[src/rtl/muldiv_unit_if.sv]
// muldiv_unit_if: start/op/operand request and busy/done/result/flags response bundle between execute stage (master) and muldiv_unit (slave)
interface muldiv_unit_if #(parameter int WIDTH = 32);
  logic start;
  logic [1:0] op;
  logic [WIDTH-1:0] a_in;
  logic [WIDTH-1:0] b_in;
  logic busy;
  logic done;
  logic [WIDTH-1:0] ALUResult;
  logic Z;
  logic NEG;
  modport master(output start, op, a_in, b_in, input busy, done, ALUResult, Z, NEG);
  modport slave(input start, op, a_in, b_in, output busy, done, ALUResult, Z, NEG);
endinterface

[src/rtl/muldiv_unit.sv]
// muldiv_unit: radix-2 multi-cycle MUL/MULHU/DIVU/REMU; ports clk, reset (sync, active-high), bus (slave: start/op/a_in/b_in in, busy/done/ALUResult/Z/NEG out)
module muldiv_unit #(
  parameter int WIDTH = 32
) (
  input logic clk,
  input logic reset,
  muldiv_unit_if.slave bus
);
  localparam int CW = $clog2(WIDTH) + 1;
  typedef enum logic [1:0] {IDLE, MUL, DIV, DONE} state_t;
  state_t state;
  logic [WIDTH-1:0] acc;
  logic [WIDTH-1:0] q;
  logic [WIDTH-1:0] m;
  logic op0;
  logic dz;
  logic [CW-1:0] cnt;
  logic [WIDTH:0] msum;
  logic [WIDTH:0] rtry;
  logic [WIDTH-1:0] res;
  always_comb begin
    msum = {1'b0, acc} + {1'b0, q[0] ? m : '0};
    rtry = {acc, q[WIDTH-1]} - {1'b0, m};
    res = dz ? (op0 ? q : '1) : (op0 ? acc : q);
  end
  always_ff @(posedge clk) begin
    if (reset) begin
      state <= IDLE;
      bus.busy <= 1'b0;
      bus.done <= 1'b0;
      bus.ALUResult <= '0;
      bus.Z <= 1'b1;
      bus.NEG <= 1'b0;
      acc <= '0;
      q <= '0;
      m <= '0;
      op0 <= 1'b0;
      dz <= 1'b0;
      cnt <= '0;
    end else begin
      bus.done <= 1'b0;
      if (state == IDLE || state == DONE) begin
        if (bus.start) begin
          state <= bus.op[1] ? DIV : MUL;
          bus.busy <= 1'b1;
          acc <= '0;
          q <= bus.op[1] ? bus.a_in : bus.b_in;
          m <= bus.op[1] ? bus.b_in : bus.a_in;
          op0 <= bus.op[0];
          dz <= bus.op[1] && bus.b_in == '0;
          cnt <= '0;
        end else begin
          state <= IDLE;
          bus.busy <= 1'b0;
        end
      end else if (dz || cnt == CW'(WIDTH)) begin
        state <= DONE;
        bus.busy <= 1'b0;
        bus.done <= 1'b1;
        bus.ALUResult <= res;
        bus.Z <= res == '0;
        bus.NEG <= res[WIDTH-1];
      end else begin
        cnt <= cnt + 1'b1;
        if (state == MUL)
          {acc, q} <= {msum, q[WIDTH-1:1]};
        else begin
          acc <= rtry[WIDTH] ? {acc[WIDTH-2:0], q[WIDTH-1]} : rtry[WIDTH-1:0];
          q <= {q[WIDTH-2:0], ~rtry[WIDTH]};
        end
      end
    end
  end
endmodule

[src/flat_wrapper.sv]
// flat-port wrapper written by rule: the top's interface ports become plain ports
module muldiv_unit_flat 
#(
  parameter int WIDTH = 32
)
  (clk, reset, bus_start, bus_op, bus_a_in, bus_b_in, bus_busy, bus_done, bus_ALUResult, bus_Z, bus_NEG);
  muldiv_unit_if #(.WIDTH(WIDTH)) bus_i ();
  input logic clk;
  input logic reset;
  input wire logic [$bits(bus_i.start)-1:0] bus_start;
  input wire logic [$bits(bus_i.op)-1:0] bus_op;
  input wire logic [$bits(bus_i.a_in)-1:0] bus_a_in;
  input wire logic [$bits(bus_i.b_in)-1:0] bus_b_in;
  output wire logic [$bits(bus_i.busy)-1:0] bus_busy;
  output wire logic [$bits(bus_i.done)-1:0] bus_done;
  output wire logic [$bits(bus_i.ALUResult)-1:0] bus_ALUResult;
  output wire logic [$bits(bus_i.Z)-1:0] bus_Z;
  output wire logic [$bits(bus_i.NEG)-1:0] bus_NEG;
  assign bus_i.start = bus_start;
  assign bus_i.op = bus_op;
  assign bus_i.a_in = bus_a_in;
  assign bus_i.b_in = bus_b_in;
  assign bus_busy = bus_i.busy;
  assign bus_done = bus_i.done;
  assign bus_ALUResult = bus_i.ALUResult;
  assign bus_Z = bus_i.Z;
  assign bus_NEG = bus_i.NEG;
  muldiv_unit #(.WIDTH(WIDTH)) u_core (.clk(clk), .reset(reset), .bus(bus_i));
endmodule
[config.mk]
export PLATFORM = asap7
export DESIGN_NAME = muldiv_unit_flat
export DESIGN_NICKNAME = d
export VERILOG_FILES = /design/src/rtl/muldiv_unit_if.sv /design/src/rtl/muldiv_unit.sv /design/src/flat_wrapper.sv
export SDC_FILE = /design/constraint.sdc
export NUM_CORES = 1
export LEC_CHECK = 0
export BUFFER_PORTS_ARGS = -buffer_cell BUFx2_ASAP7_75t_R
export CORE_UTILIZATION = 57
export CORNER = WC
export CTS_BUF_LIST = BUFx4_ASAP7_75t_R
export CTS_CLUSTER_DIAMETER = 10
export DETAILED_ROUTE_END_ITERATION = 8
export GPL_ROUTABILITY_DRIVEN = 0
export PLACE_DENSITY_LB_ADDON = 0.1
export SYNTH_ARGS = -nofsm -noshare
export SYNTH_HDL_FRONTEND = slang
export SYNTH_SLANG_ARGS = --single-unit
[constraint.sdc]
# times in ps, capacitances in fF
create_clock -name clk -period 1750 [get_ports clk]
set_input_delay 350 -clock clk [delete_from_list [all_inputs] [get_ports clk]]
set_output_delay 350 -clock clk [all_outputs]
set_load 10 [all_outputs]
==> results.py, run 1 <==
metrics = {
    "run_status": {
        "status": "complete, no violations",
    },
    "routing": {
        "via_count": 16300,
        "final_antenna_net_count": 0,
        "viasPerCell": 8.67,
        "wirelength_mm": 5.32,
        "post_drt_wl_per_cell_um": 2.83,
        "detail_route.iter0.violations": 462,
        "drc": 0,
        "drt_first_pass_iters": 5,
    },
    "logic_synthesis": {
        "synth_seq_cells": 141,
        "synthCells": 1821,
        "dominantRegCellSynth": "DFFHQNx1_ASAP7_75t_R",
        "netlist-cell-type-count": 42,
        "synth_seq_area_share": 0.194,
        "ys_warn_count": 1,
        "synthXorXnorAreaFrac": 0.118,
        "synth.largest_area_cell": "DFFHQNx1_ASAP7_75t_R",
        "syn_area_per_cell_um2": 0.116,
        "synth_comb_area_leader": "compound AO/OA/AOI/OAI gates",
        "syn_nets": 1892,
        "post_synth_fa_ha_maj_area_fraction": 0.0236,
        "synth_top_cells_by_count": "BUFx2_ASAP7_75t_R (219), AO21x1_ASAP7_75t_R (181), AND2x2_ASAP7_75t_R (150)",
        "post-synth-top-count-cell": "BUFx2_ASAP7_75t_R",
        "synth_area_um2": 212,
        "synth_area_leaders": "DFFHQNx1_ASAP7_75t_R (19%), XNOR2x2_ASAP7_75t_R (7.6%), BUFx2_ASAP7_75t_R (7.5%), AO21x1_ASAP7_75t_R (7.5%), OA211x2_ASAP7_75t_R (7.1%)",
        "synth_top_area_frac": 0.194,
        "simple_logic_cell_fraction_of_the_synthesized_area": 0.224,
        "synth_compound_gate_area_share": 0.330,
        "synth-async-reset-ratio": 0,
    },
    "clock_network": {
        "post_cts_resized": 0,
        "clk_latency_ps": 116,
        "clk_root_buffer_cell": "BUFx4_ASAP7_75t_R",
        "clock_tree_sinks": 141,
        "cts.clk_slew.worst_paths_ps": 37,
        "cts_buffers": 17,
        "clock_tree.buffer_depth": 2,
        "cts-htree-levels": 4,
        "postCtsHoldBufs": 0,
        "post_cts.repair.setup_buffers": 0,
        "clock_tree_from_tritoncts": "done",
    },
    "setup_path": {
        "timing.setup.critical_path_class": "reg -> reg",
        "critPathLaunchType": "flip-flop",
        "timing.critical_path.arrival_ps": 1195,
        "critPathMaxFanout": 34,
        "critPathRequiredTime_ps": 1841,
        "critical_path.endpoint_type": "flip-flop",
    },
    "global_routing": {
        "globalRoute.totalOverflow": 0,
        "grt_start_max_net_pins": 56,
        "use_m2": 0.314,
        "grt_util_m3": 0.302,
        "total_track_usage": 0.138,
        "grt_most_used_layer": "M2",
        "m4_usage": 0.0260,
        "first_global_vias": 14300,
        "grt_pass1_wl_mm": 7.93,
    },
    "sta": {
        "finalWorstPathRequiredPeriod_ps": 1105,
        "report.final.setup_viol": 0,
        "max_slew.worst_pin.slew_ps": 253,
        "final_max_slew_viol_count": 0,
        "headroom_to_the_max_slew_limit": 0.209,
        "setup_repair_after_global_routing_missed_its_margin": "no",
        "final.period_utilization": 0.631,
        "finalHoldViolCount": 0,
        "max_freq_ghz": 0.905,
        "fin_setup_tns_ps": 0,
        "setup_clock_skew_after_layout_ps": 9.32,
    },
    "floorplan": {
        "die_area_um2": 453,
        "design.core.area_um2": 369,
        "start_util": 0.575,
        "boundaryPins": 105,
        "fp_rows": 71,
        "die_width_um": 21.3,
        "floorplan.die.height_um": 21.3,
    },
    "placement": {
        "port_buffers": 104,
        "post-dp-hpwl_mm": 4.00,
    },
    "power_and_ir_drop": {
        "p_switching_mw": 0.142,
        "seq_power_share": 0.310,
        "power.switching_fraction": 0.395,
        "leakagePower_nw": 2600,
        "peakVddDrop_uv": 685,
        "share_comb_of_total_power": 0.559,
        "pwr_density_cell_mw_per_mm2": 1710,
        "internal_power_mw": 0.214,
        "power_frac_clock": 0.131,
        "p_total_mw": 0.358,
    },
    "flow_run": {
        "maxCapViolCount": 0,
    },
    "layout": {
        "design.final.nets": 1794,
        "drive_above_1_share": 0.437,
        "area_growth_pct": -1.03,
        "antennaDiodeCount": 0,
    },
    "hold_path": {
        "worst_hold_path_type": "reg -> reg",
    },
}
-- state kept, by name, indices dropped and copies added (netlist names), 2 cells and up --
signal and cells:
u_core.q 32, u_core.cnt 6, u_core.m 32, u_core.acc 32
u_core.state 2, u_core.bus.ALUResult 31
-- final cells by class --
cell class                 instances  area, um^2
fill                            2102         159
clock buffer                      19        1.94
tap                              142        4.14
timing repair buffer             122        9.00
inverter                         119        5.29
multi-input combinational       1322         147
clock inverter                    13       0.948
sequential                       141        41.1
-- layout by cell type (no fill, tap or decap), drive strengths merged, types with 19 or more instances in the layout --
cell	n
OA21	67
AO22	41
AOI211	35
AO21	181
OA211	129
AOI21	19
XNOR2	116
AO221	34
AND4	27
INV	132
AND2	150
OR2	50
NOR2	58
MAJ	35
NAND2	136
AO32	33
XOR2	38
BUF	141
AND3	43
DFFHQN	141
OR3	48
-- power groups by stage --
stage          clock network, mW  registers [mW]  logic [mW]
6_report                  0.0470           0.111       0.200
5_1_grt                   0.0494           0.112       0.207
4_1_cts                   0.0470           0.111       0.199
3_5_place_dp                   0           0.114       0.198
3_3_place_gp                   0           0.114       0.197
2_1_floorplan                  0          0.0973       0.199
-- worst max-delay path, cell delays in order (launching register included) --
cell                  delay [ps]
DFFHQNx1_ASAP7_75t_R         180
INVx1_ASAP7_75t_R            142
NAND2x1_ASAP7_75t_R          154
NAND2x1_ASAP7_75t_R           29
BUFx2_ASAP7_75t_R             77
NAND2x1_ASAP7_75t_R          113
AND2x2_ASAP7_75t_R           158
BUFx2_ASAP7_75t_R            136
OA211x2_ASAP7_75t_R           72
-- kinds of logic (layout without fill, tap and decap cells) --
kind of cell    count (synthesis)  in the layout
buf+inv                       358            273
compound gates                600            600
xor+xnor                      154            154
flops                         141            141
fa+ha+maj                      37             37
simple gates                  531            531
-- worst paths after layout --
check	from	to	slack, ps	cells past startpoint
min	u_core.q[19]	u_core.q[19]	98	1
max	u_core.state[0]	u_core.q[9]	645	8
max reg2reg	u_core.state[0]	u_core.q[9]	645	8
min reg2reg	u_core.q[19]	u_core.q[19]	98	1
-- per-layer routing --
metal / routed length (um) / part of all wire / up-vias
M1: - / - / 6104
M2: 1940 / 0.36 / 9078
M3: 2780 / 0.52 / 1017
M4: 507 / 0.095 / 90
M5: 95 / 0.018 / 0
M6: 0 / 0 / 0
M7: 0 / 0 / -
-- per-stage QoR --
stage / utilization / area, um^2 / worst slack [ps] / instances / hold WS, ps
after floorplan: - / 212 / 787 / 1821 / 90.4
after global placement: 0.561 / 207 / 711 / 1846 / 94.3
after detailed placement: 0.561 / 207 / 679 / 1846 / 96.3
after CTS: 0.569 / 210 / 672 / 1878 / 96.4
after global routing: 0.569 / 210 / 615 / 1878 / 102
final: 0.569 / 210 / 645 / 1878 / 98.0
Note: power is estimated with default switching activity, not from simulation.
==> run 2: changes to the inputs <==
clock period = 960 ps   (was 1750 ps; I/O delays follow)
==> results.py, run 2 (synthesized netlist as in run 1, its figures left out) <==
metrics = {
    "clock_network": {
        "post_cts_resized": 0,
        "clk_root_buffer_cell": "BUFx4_ASAP7_75t_R",
        "clock_tree.buffer_depth": 2,
        "clock_tree_sinks": 141,
        "clock_tree_from_tritoncts": "done",
        "post_cts.repair.setup_buffers": 0,
        "clk_latency_ps": 116,
        "postCtsHoldBufs": 0,
        "cts-htree-levels": 4,
        "cts_buffers": 17,
        "cts.clk_slew.worst_paths_ps": 37,
    },
    "flow_run": {
        "maxCapViolCount": 0,
    },
    "placement": {
        "post-dp-hpwl_mm": 4.04,
        "detailed_place.area_um2": 209,
        "port_buffers": 104,
        "numPlacedInstances": 1870,
    },
    "sta": {
        "headroom_to_the_max_slew_limit": 0.237,
        "report.final.setup_viol": 0,
        "setup_repair_after_global_routing_missed_its_margin": "no",
        "final.period_utilization": 0.875,
        "max_freq_ghz": 1.19,
        "finalHoldViolCount": 0,
        "fin_setup_tns_ps": 0,
        "max_slew.worst_pin.slew_ps": 244,
        "setup_clock_skew_after_layout_ps": 10.8,
        "finalWorstPathRequiredPeriod_ps": 840,
        "final_max_slew_viol_count": 0,
    },
    "routing": {
        "drc": 0,
        "m2_length_mm": 1.99,
        "detail_route.iter0.violations": 384,
        "wl_m4_um": 529,
        "post_drt_wl_per_cell_um": 2.83,
        "via_count": 16500,
        "wirelength_mm": 5.38,
        "drt_first_pass_iters": 8,
        "wl_m3_mm": 2.76,
        "final_antenna_net_count": 0,
        "viasPerCell": 8.67,
    },
    "global_routing": {
        "first_global_vias": 14500,
        "grt_pass1_wl_mm": 8.03,
        "grt_start_max_net_pins": 67,
        "total_track_usage": 0.140,
        "globalRoute.totalOverflow": 0,
    },
    "power_and_ir_drop": {
        "leakagePower_nw": 2630,
        "peakVddDrop_uv": 1160,
        "pwr_density_cell_mw_per_mm2": 3080,
        "p_total_mw": 0.651,
    },
    "setup_path": {
        "cp_common_cell": "OA211x2_ASAP7_75t_R",
        "timing.setup.critical_path_class": "reg -> reg",
        "timing.critical_path.arrival_ps": 948,
        "timing.reg2reg.setup_slack_ps": 120,
        "crit-reg2reg-capture": "u_core.acc[30]",
        "cp_cell_sequence": "INVx1, AND2x2, FAx1, MAJx2, OA211x2, OA211x2, OA211x2, OA21x2, NOR3x1, OR2x2, AND2x2, XNOR2x2, AO21x1",
        "crit_path_max_incr_delay_ps": 126,
        "worst-r2r-cell-count": 13,
        "critical_path.endpoint_type": "flip-flop",
        "critPathLaunchType": "flip-flop",
        "critPathMaxFanout": 24,
        "critical-path-slowest-cell": "OR2x2_ASAP7_75t_R",
        "worst-path-buf-inv": 1,
        "rr_startpoint": "u_core.m[0]",
        "critPathRequiredTime_ps": 1067,
        "critical-path-top-delay-family": "simple AND/OR/NAND/NOR gates",
    },
    "layout": {
        "finish.instance_area_um2": 211,
        "design.final.nets": 1818,
        "biggestRegsByFlops": "u_core.acc (32), u_core.m (32), u_core.q (32)",
        "area_growth_pct": -0.179,
        "final_cell_mix": "AO21x1_ASAP7_75t_R (180), AND2x2_ASAP7_75t_R (150), DFFHQNx1_ASAP7_75t_R (140)",
        "antennaDiodeCount": 0,
        "drive_above_1_share": 0.444,
        "final_common_cell": "AO21x1_ASAP7_75t_R",
        "stdcell_count": 1901,
    },
    "hold_path": {
        "timing.hold.worst_path_depth": 1,
        "worst_hold_startpoint": "u_core.q[17]",
        "worst_hold_path_type": "reg -> reg",
        "worst_hold_path.endpoint": "u_core.q[17]",
    },
    "floorplan": {
        "die_width_um": 21.3,
        "boundaryPins": 105,
        "start_util": 0.575,
        "design.core.area_um2": 369,
        "die_area_um2": 453,
        "fp_rows": 71,
        "floorplan.die.height_um": 21.3,
    },
    "run_status": {
        "status": "complete, no violations",
    },
}
## run 2: changes by cell type in the layout (fill, tap and decap cells not counted)
cell               previous run  this run
BUFx5_ASAP7_75t_R             1         2
BUFx3_ASAP7_75t_R             4         7
INVx3_ASAP7_75t_R             9         5
INVx6_ASAP7_75t_R             0         1
INVx2_ASAP7_75t_R             6         7
INVx5_ASAP7_75t_R             2         1
INVx4_ASAP7_75t_R             0         2
BUFx2_ASAP7_75t_R           117       137
## run 2: layout make-up
class                   count  area (um^2)
clock buffers              19         1.94
multi-input cells        1322          147
inverters                 119         5.29
well taps                 142         4.14
repair buffers            146         10.8
flip-flops and latches    141         41.1
clock inverters            12        0.904
fillers                  2089          157
## run 2: worst max-delay path by stage
stage / end / start / cells after the start / slack [ps]
final: u_core.acc[30] / u_core.m[0] / 13 / 120
after global routing: u_core.acc[5] / u_core.m[0] / 13 / 91
after CTS: u_core.acc[5] / u_core.m[0] / 13 / 130
after detailed placement: u_core.acc[5] / u_core.m[0] / 13 / 136
after global placement: u_core.acc[5] / u_core.m[0] / 13 / 150
after floorplan: u_core.acc[29] / u_core.q[0] / 20 / 8
## run 2: per-stage QoR
stage	utilization	worst slack, ps	hold slack [ps]
finish	0.574	120	97.9
global route	0.574	91.1	99.2
CTS	0.574	130	97.2
floorplan	-	8.14	90.4
global placement	0.566	150	95.7
detailed placement	0.566	136	96.3
## run 2: worst reg2reg max path: cells and delay by family, from the launching register on
family          cells  stage delay [ps]
simple gates        4              304
compound gates      5              252
fa+ha+maj           2              100
flops               1               92
xor+xnor            1               52
buf+inv             1               35
## run 2: metal layers
metal / vias to the layer above / share of wire / track usage
M1: 6148 / - / -
M2: 9194 / 0.37 / 0.324
M3: 1042 / 0.51 / 0.302
M4: 105 / 0.098 / 0.0246
M5: 0 / 0.020 / 0.0210
M6: 0 / 0 / 0
M7: - / 0 / 0
## run 2: power by group
part           internal, mW  leakage (nW)  total, mW  switching (mW)
combinational         0.199          2210      0.373           0.172
sequential            0.160           380      0.193          0.0320
clock                0.0317          44.8     0.0859          0.0541
total                 0.391          2630      0.651           0.258
==> run 3: changes to the inputs <==
CORE_MARGIN = 2   (was default)
==> results.py, run 3 (synthesized netlist as in run 1, its figures left out) <==
metrics = {
    "placement": {
        "post-dp-hpwl_mm": 4.25,
        "port_buffers": 104,
        "detailed_place.area_um2": 209,
        "numPlacedInstances": 1870,
    },
    "floorplan": {
        "start_util": 0.583,
        "boundaryPins": 105,
        "die_area_um2": 542,
        "floorplan.die.height_um": 23.3,
        "die_width_um": 23.3,
        "fp_rows": 70,
        "design.core.area_um2": 363,
    },
    "setup_path": {
        "timing.critical_path.arrival_ps": 937,
        "timing.setup.critical_path_class": "reg -> reg",
        "rr_startpoint": "u_core.m[0]",
        "crit-reg2reg-capture": "u_core.acc[31]",
        "worst-r2r-cell-count": 13,
        "critPathRequiredTime_ps": 1052,
        "timing.reg2reg.setup_slack_ps": 115,
        "critPathMaxFanout": 24,
        "critPathLaunchType": "flip-flop",
        "critical_path.endpoint_type": "flip-flop",
    },
    "routing": {
        "viasPerCell": 8.73,
        "detail_route.iter0.violations": 422,
        "final_antenna_net_count": 0,
        "wirelength_mm": 5.61,
        "via_count": 16600,
        "drt_first_pass_iters": 4,
        "post_drt_wl_per_cell_um": 2.95,
        "drc": 0,
    },
    "clock_network": {
        "post_cts.repair.setup_buffers": 0,
        "cts.clk_slew.worst_paths_ps": 43,
        "post_cts_resized": 0,
        "clk_latency_ps": 118,
        "clk_root_buffer_cell": "BUFx4_ASAP7_75t_R",
        "clock_tree.buffer_depth": 2,
        "clock_tree_from_tritoncts": "done",
        "cts-htree-levels": 4,
        "cts_buffers": 17,
        "postCtsHoldBufs": 0,
        "clock_tree_sinks": 141,
    },
    "power_and_ir_drop": {
        "seq_power_share": 0.290,
        "share_comb_of_total_power": 0.571,
        "power.switching_fraction": 0.404,
        "leakagePower_nw": 2640,
        "power_frac_clock": 0.140,
        "p_switching_mw": 0.268,
        "internal_power_mw": 0.392,
        "pwr_density_cell_mw_per_mm2": 3120,
        "peakVddDrop_uv": 1160,
    },
    "global_routing": {
        "m4_usage": 0.0286,
        "grt_pass1_wl_mm": 8.28,
        "first_global_vias": 14400,
        "total_track_usage": 0.121,
        "globalRoute.totalOverflow": 0,
        "grt_util_m3": 0.258,
        "grt_most_used_layer": "M2",
        "grt_start_max_net_pins": 67,
        "use_m2": 0.272,
    },
    "sta": {
        "final.period_utilization": 0.880,
        "headroom_to_the_max_slew_limit": 0.210,
        "max_slew.worst_pin.slew_ps": 253,
        "final_max_slew_viol_count": 0,
        "fin_hold_ws_ps": 96.5,
        "setup_repair_after_global_routing_missed_its_margin": "no",
        "setup_clock_skew_after_layout_ps": 9.12,
        "fin_setup_tns_ps": 0,
        "finalHoldViolCount": 0,
        "finalWorstPathRequiredPeriod_ps": 845,
        "max_freq_ghz": 1.18,
        "report.final.setup_viol": 0,
    },
    "run_status": {
        "status": "complete, no violations",
    },
    "layout": {
        "finish.instance_area_um2": 212,
        "antennaDiodeCount": 0,
        "area_growth_pct": 0.275,
        "finalCoreUtilization": 0.585,
        "design.final.nets": 1820,
        "final_common_cell": "AO21x1_ASAP7_75t_R",
        "n_fill_cell": 2050,
        "stdcell_count": 1902,
        "drive_above_1_share": 0.445,
        "biggestRegsByFlops": "u_core.acc (32), u_core.m (32), u_core.q (32)",
        "final_cell_mix": "AO21x1_ASAP7_75t_R (180), AND2x2_ASAP7_75t_R (150), DFFHQNx1_ASAP7_75t_R (140)",
    },
    "hold_path": {
        "worst_hold_path.endpoint": "u_core.q[17]",
        "worst_hold_startpoint": "u_core.q[17]",
        "timing.hold.worst_path_depth": 1,
        "worst_hold_path_type": "reg -> reg",
    },
    "flow_run": {
        "maxCapViolCount": 0,
    },
}
## run 3: changes by cell type in the layout (fill, tap and decap cells not counted)
cell,delta
INVx6_ASAP7_75t_R,+3
BUFx4_ASAP7_75t_R,-2
BUFx6f_ASAP7_75t_R,+2
INVx2_ASAP7_75t_R,-2
INVx3_ASAP7_75t_R,-2
BUFx2_ASAP7_75t_R,+1
BUFx3_ASAP7_75t_R,-1
CKINVDCx5p33_ASAP7_75t_R,+1
CKINVDCx6p67_ASAP7_75t_R,+1
INVx4_ASAP7_75t_R,+1
INVx5_ASAP7_75t_R,+1
## run 3: cell type report
class                           instances  area, um^2  area share
Multi-Input combinational cell       1322         147       0.693
Sequential cell                       141        41.1       0.194
Timing Repair Buffer                  148        11.1      0.0523
Inverter                              119        5.29      0.0249
Tap cell                              140        4.08      0.0192
Clock inverter                         15        1.85     0.00872
Clock buffer                           17        1.74     0.00817
## run 3: routing by layer
metal  up-vias  share of wire  wire [um]
M5           4          0.035        195
M4         132           0.11        599
M1        6153              -          -
M3        1190           0.50       2820
M2        9127           0.35       1990
M6           0              0          0
M7           -              0          0
## run 3: worst max-delay path by stage
stage	endpoint	depth (start not counted)	slack (ps)	from
6_report	u_core.acc[31]	13	115	u_core.m[0]
5_1_grt	u_core.acc[31]	13	90	u_core.m[0]
4_1_cts	u_core.acc[31]	13	118	u_core.m[0]
3_5_place_dp	u_core.acc[31]	13	128	u_core.m[0]
3_3_place_gp	u_core.acc[31]	13	134	u_core.m[0]
2_1_floorplan	u_core.acc[29]	20	8	u_core.q[0]
## run 3: through the flow
stage | power [mW] | worst slack [ps]
after global routing | 0.683 | 90.4
after global placement | 0.570 | 134
after detailed placement | 0.572 | 128
after CTS | 0.660 | 118
after floorplan | 0.538 | 8.14
final | 0.663 | 115
## run 3: power groups by stage
stage | clock network [mW] | logic (mW) | registers [mW]
after floorplan | 0 | 0.361 | 0.177
after global placement | 0 | 0.373 | 0.197
after detailed placement | 0 | 0.375 | 0.197
after CTS | 0.0925 | 0.376 | 0.192
after global routing | 0.0972 | 0.392 | 0.193
final | 0.0926 | 0.378 | 0.192
## run 3: worst max-delay path, stage by stage, from the launching register on
cell	delay, ps
DFFHQNx1_ASAP7_75t_R	93
INVx1_ASAP7_75t_R	34
AND2x2_ASAP7_75t_R	40
FAx1_ASAP7_75t_R	37
MAJx2_ASAP7_75t_R	61
OA211x2_ASAP7_75t_R	60
OA211x2_ASAP7_75t_R	58
OA211x2_ASAP7_75t_R	61
OA21x2_ASAP7_75t_R	45
OA21x2_ASAP7_75t_R	78
OR2x2_ASAP7_75t_R	107
OR3x1_ASAP7_75t_R	60
OA211x2_ASAP7_75t_R	56
OAI22x1_ASAP7_75t_R	21
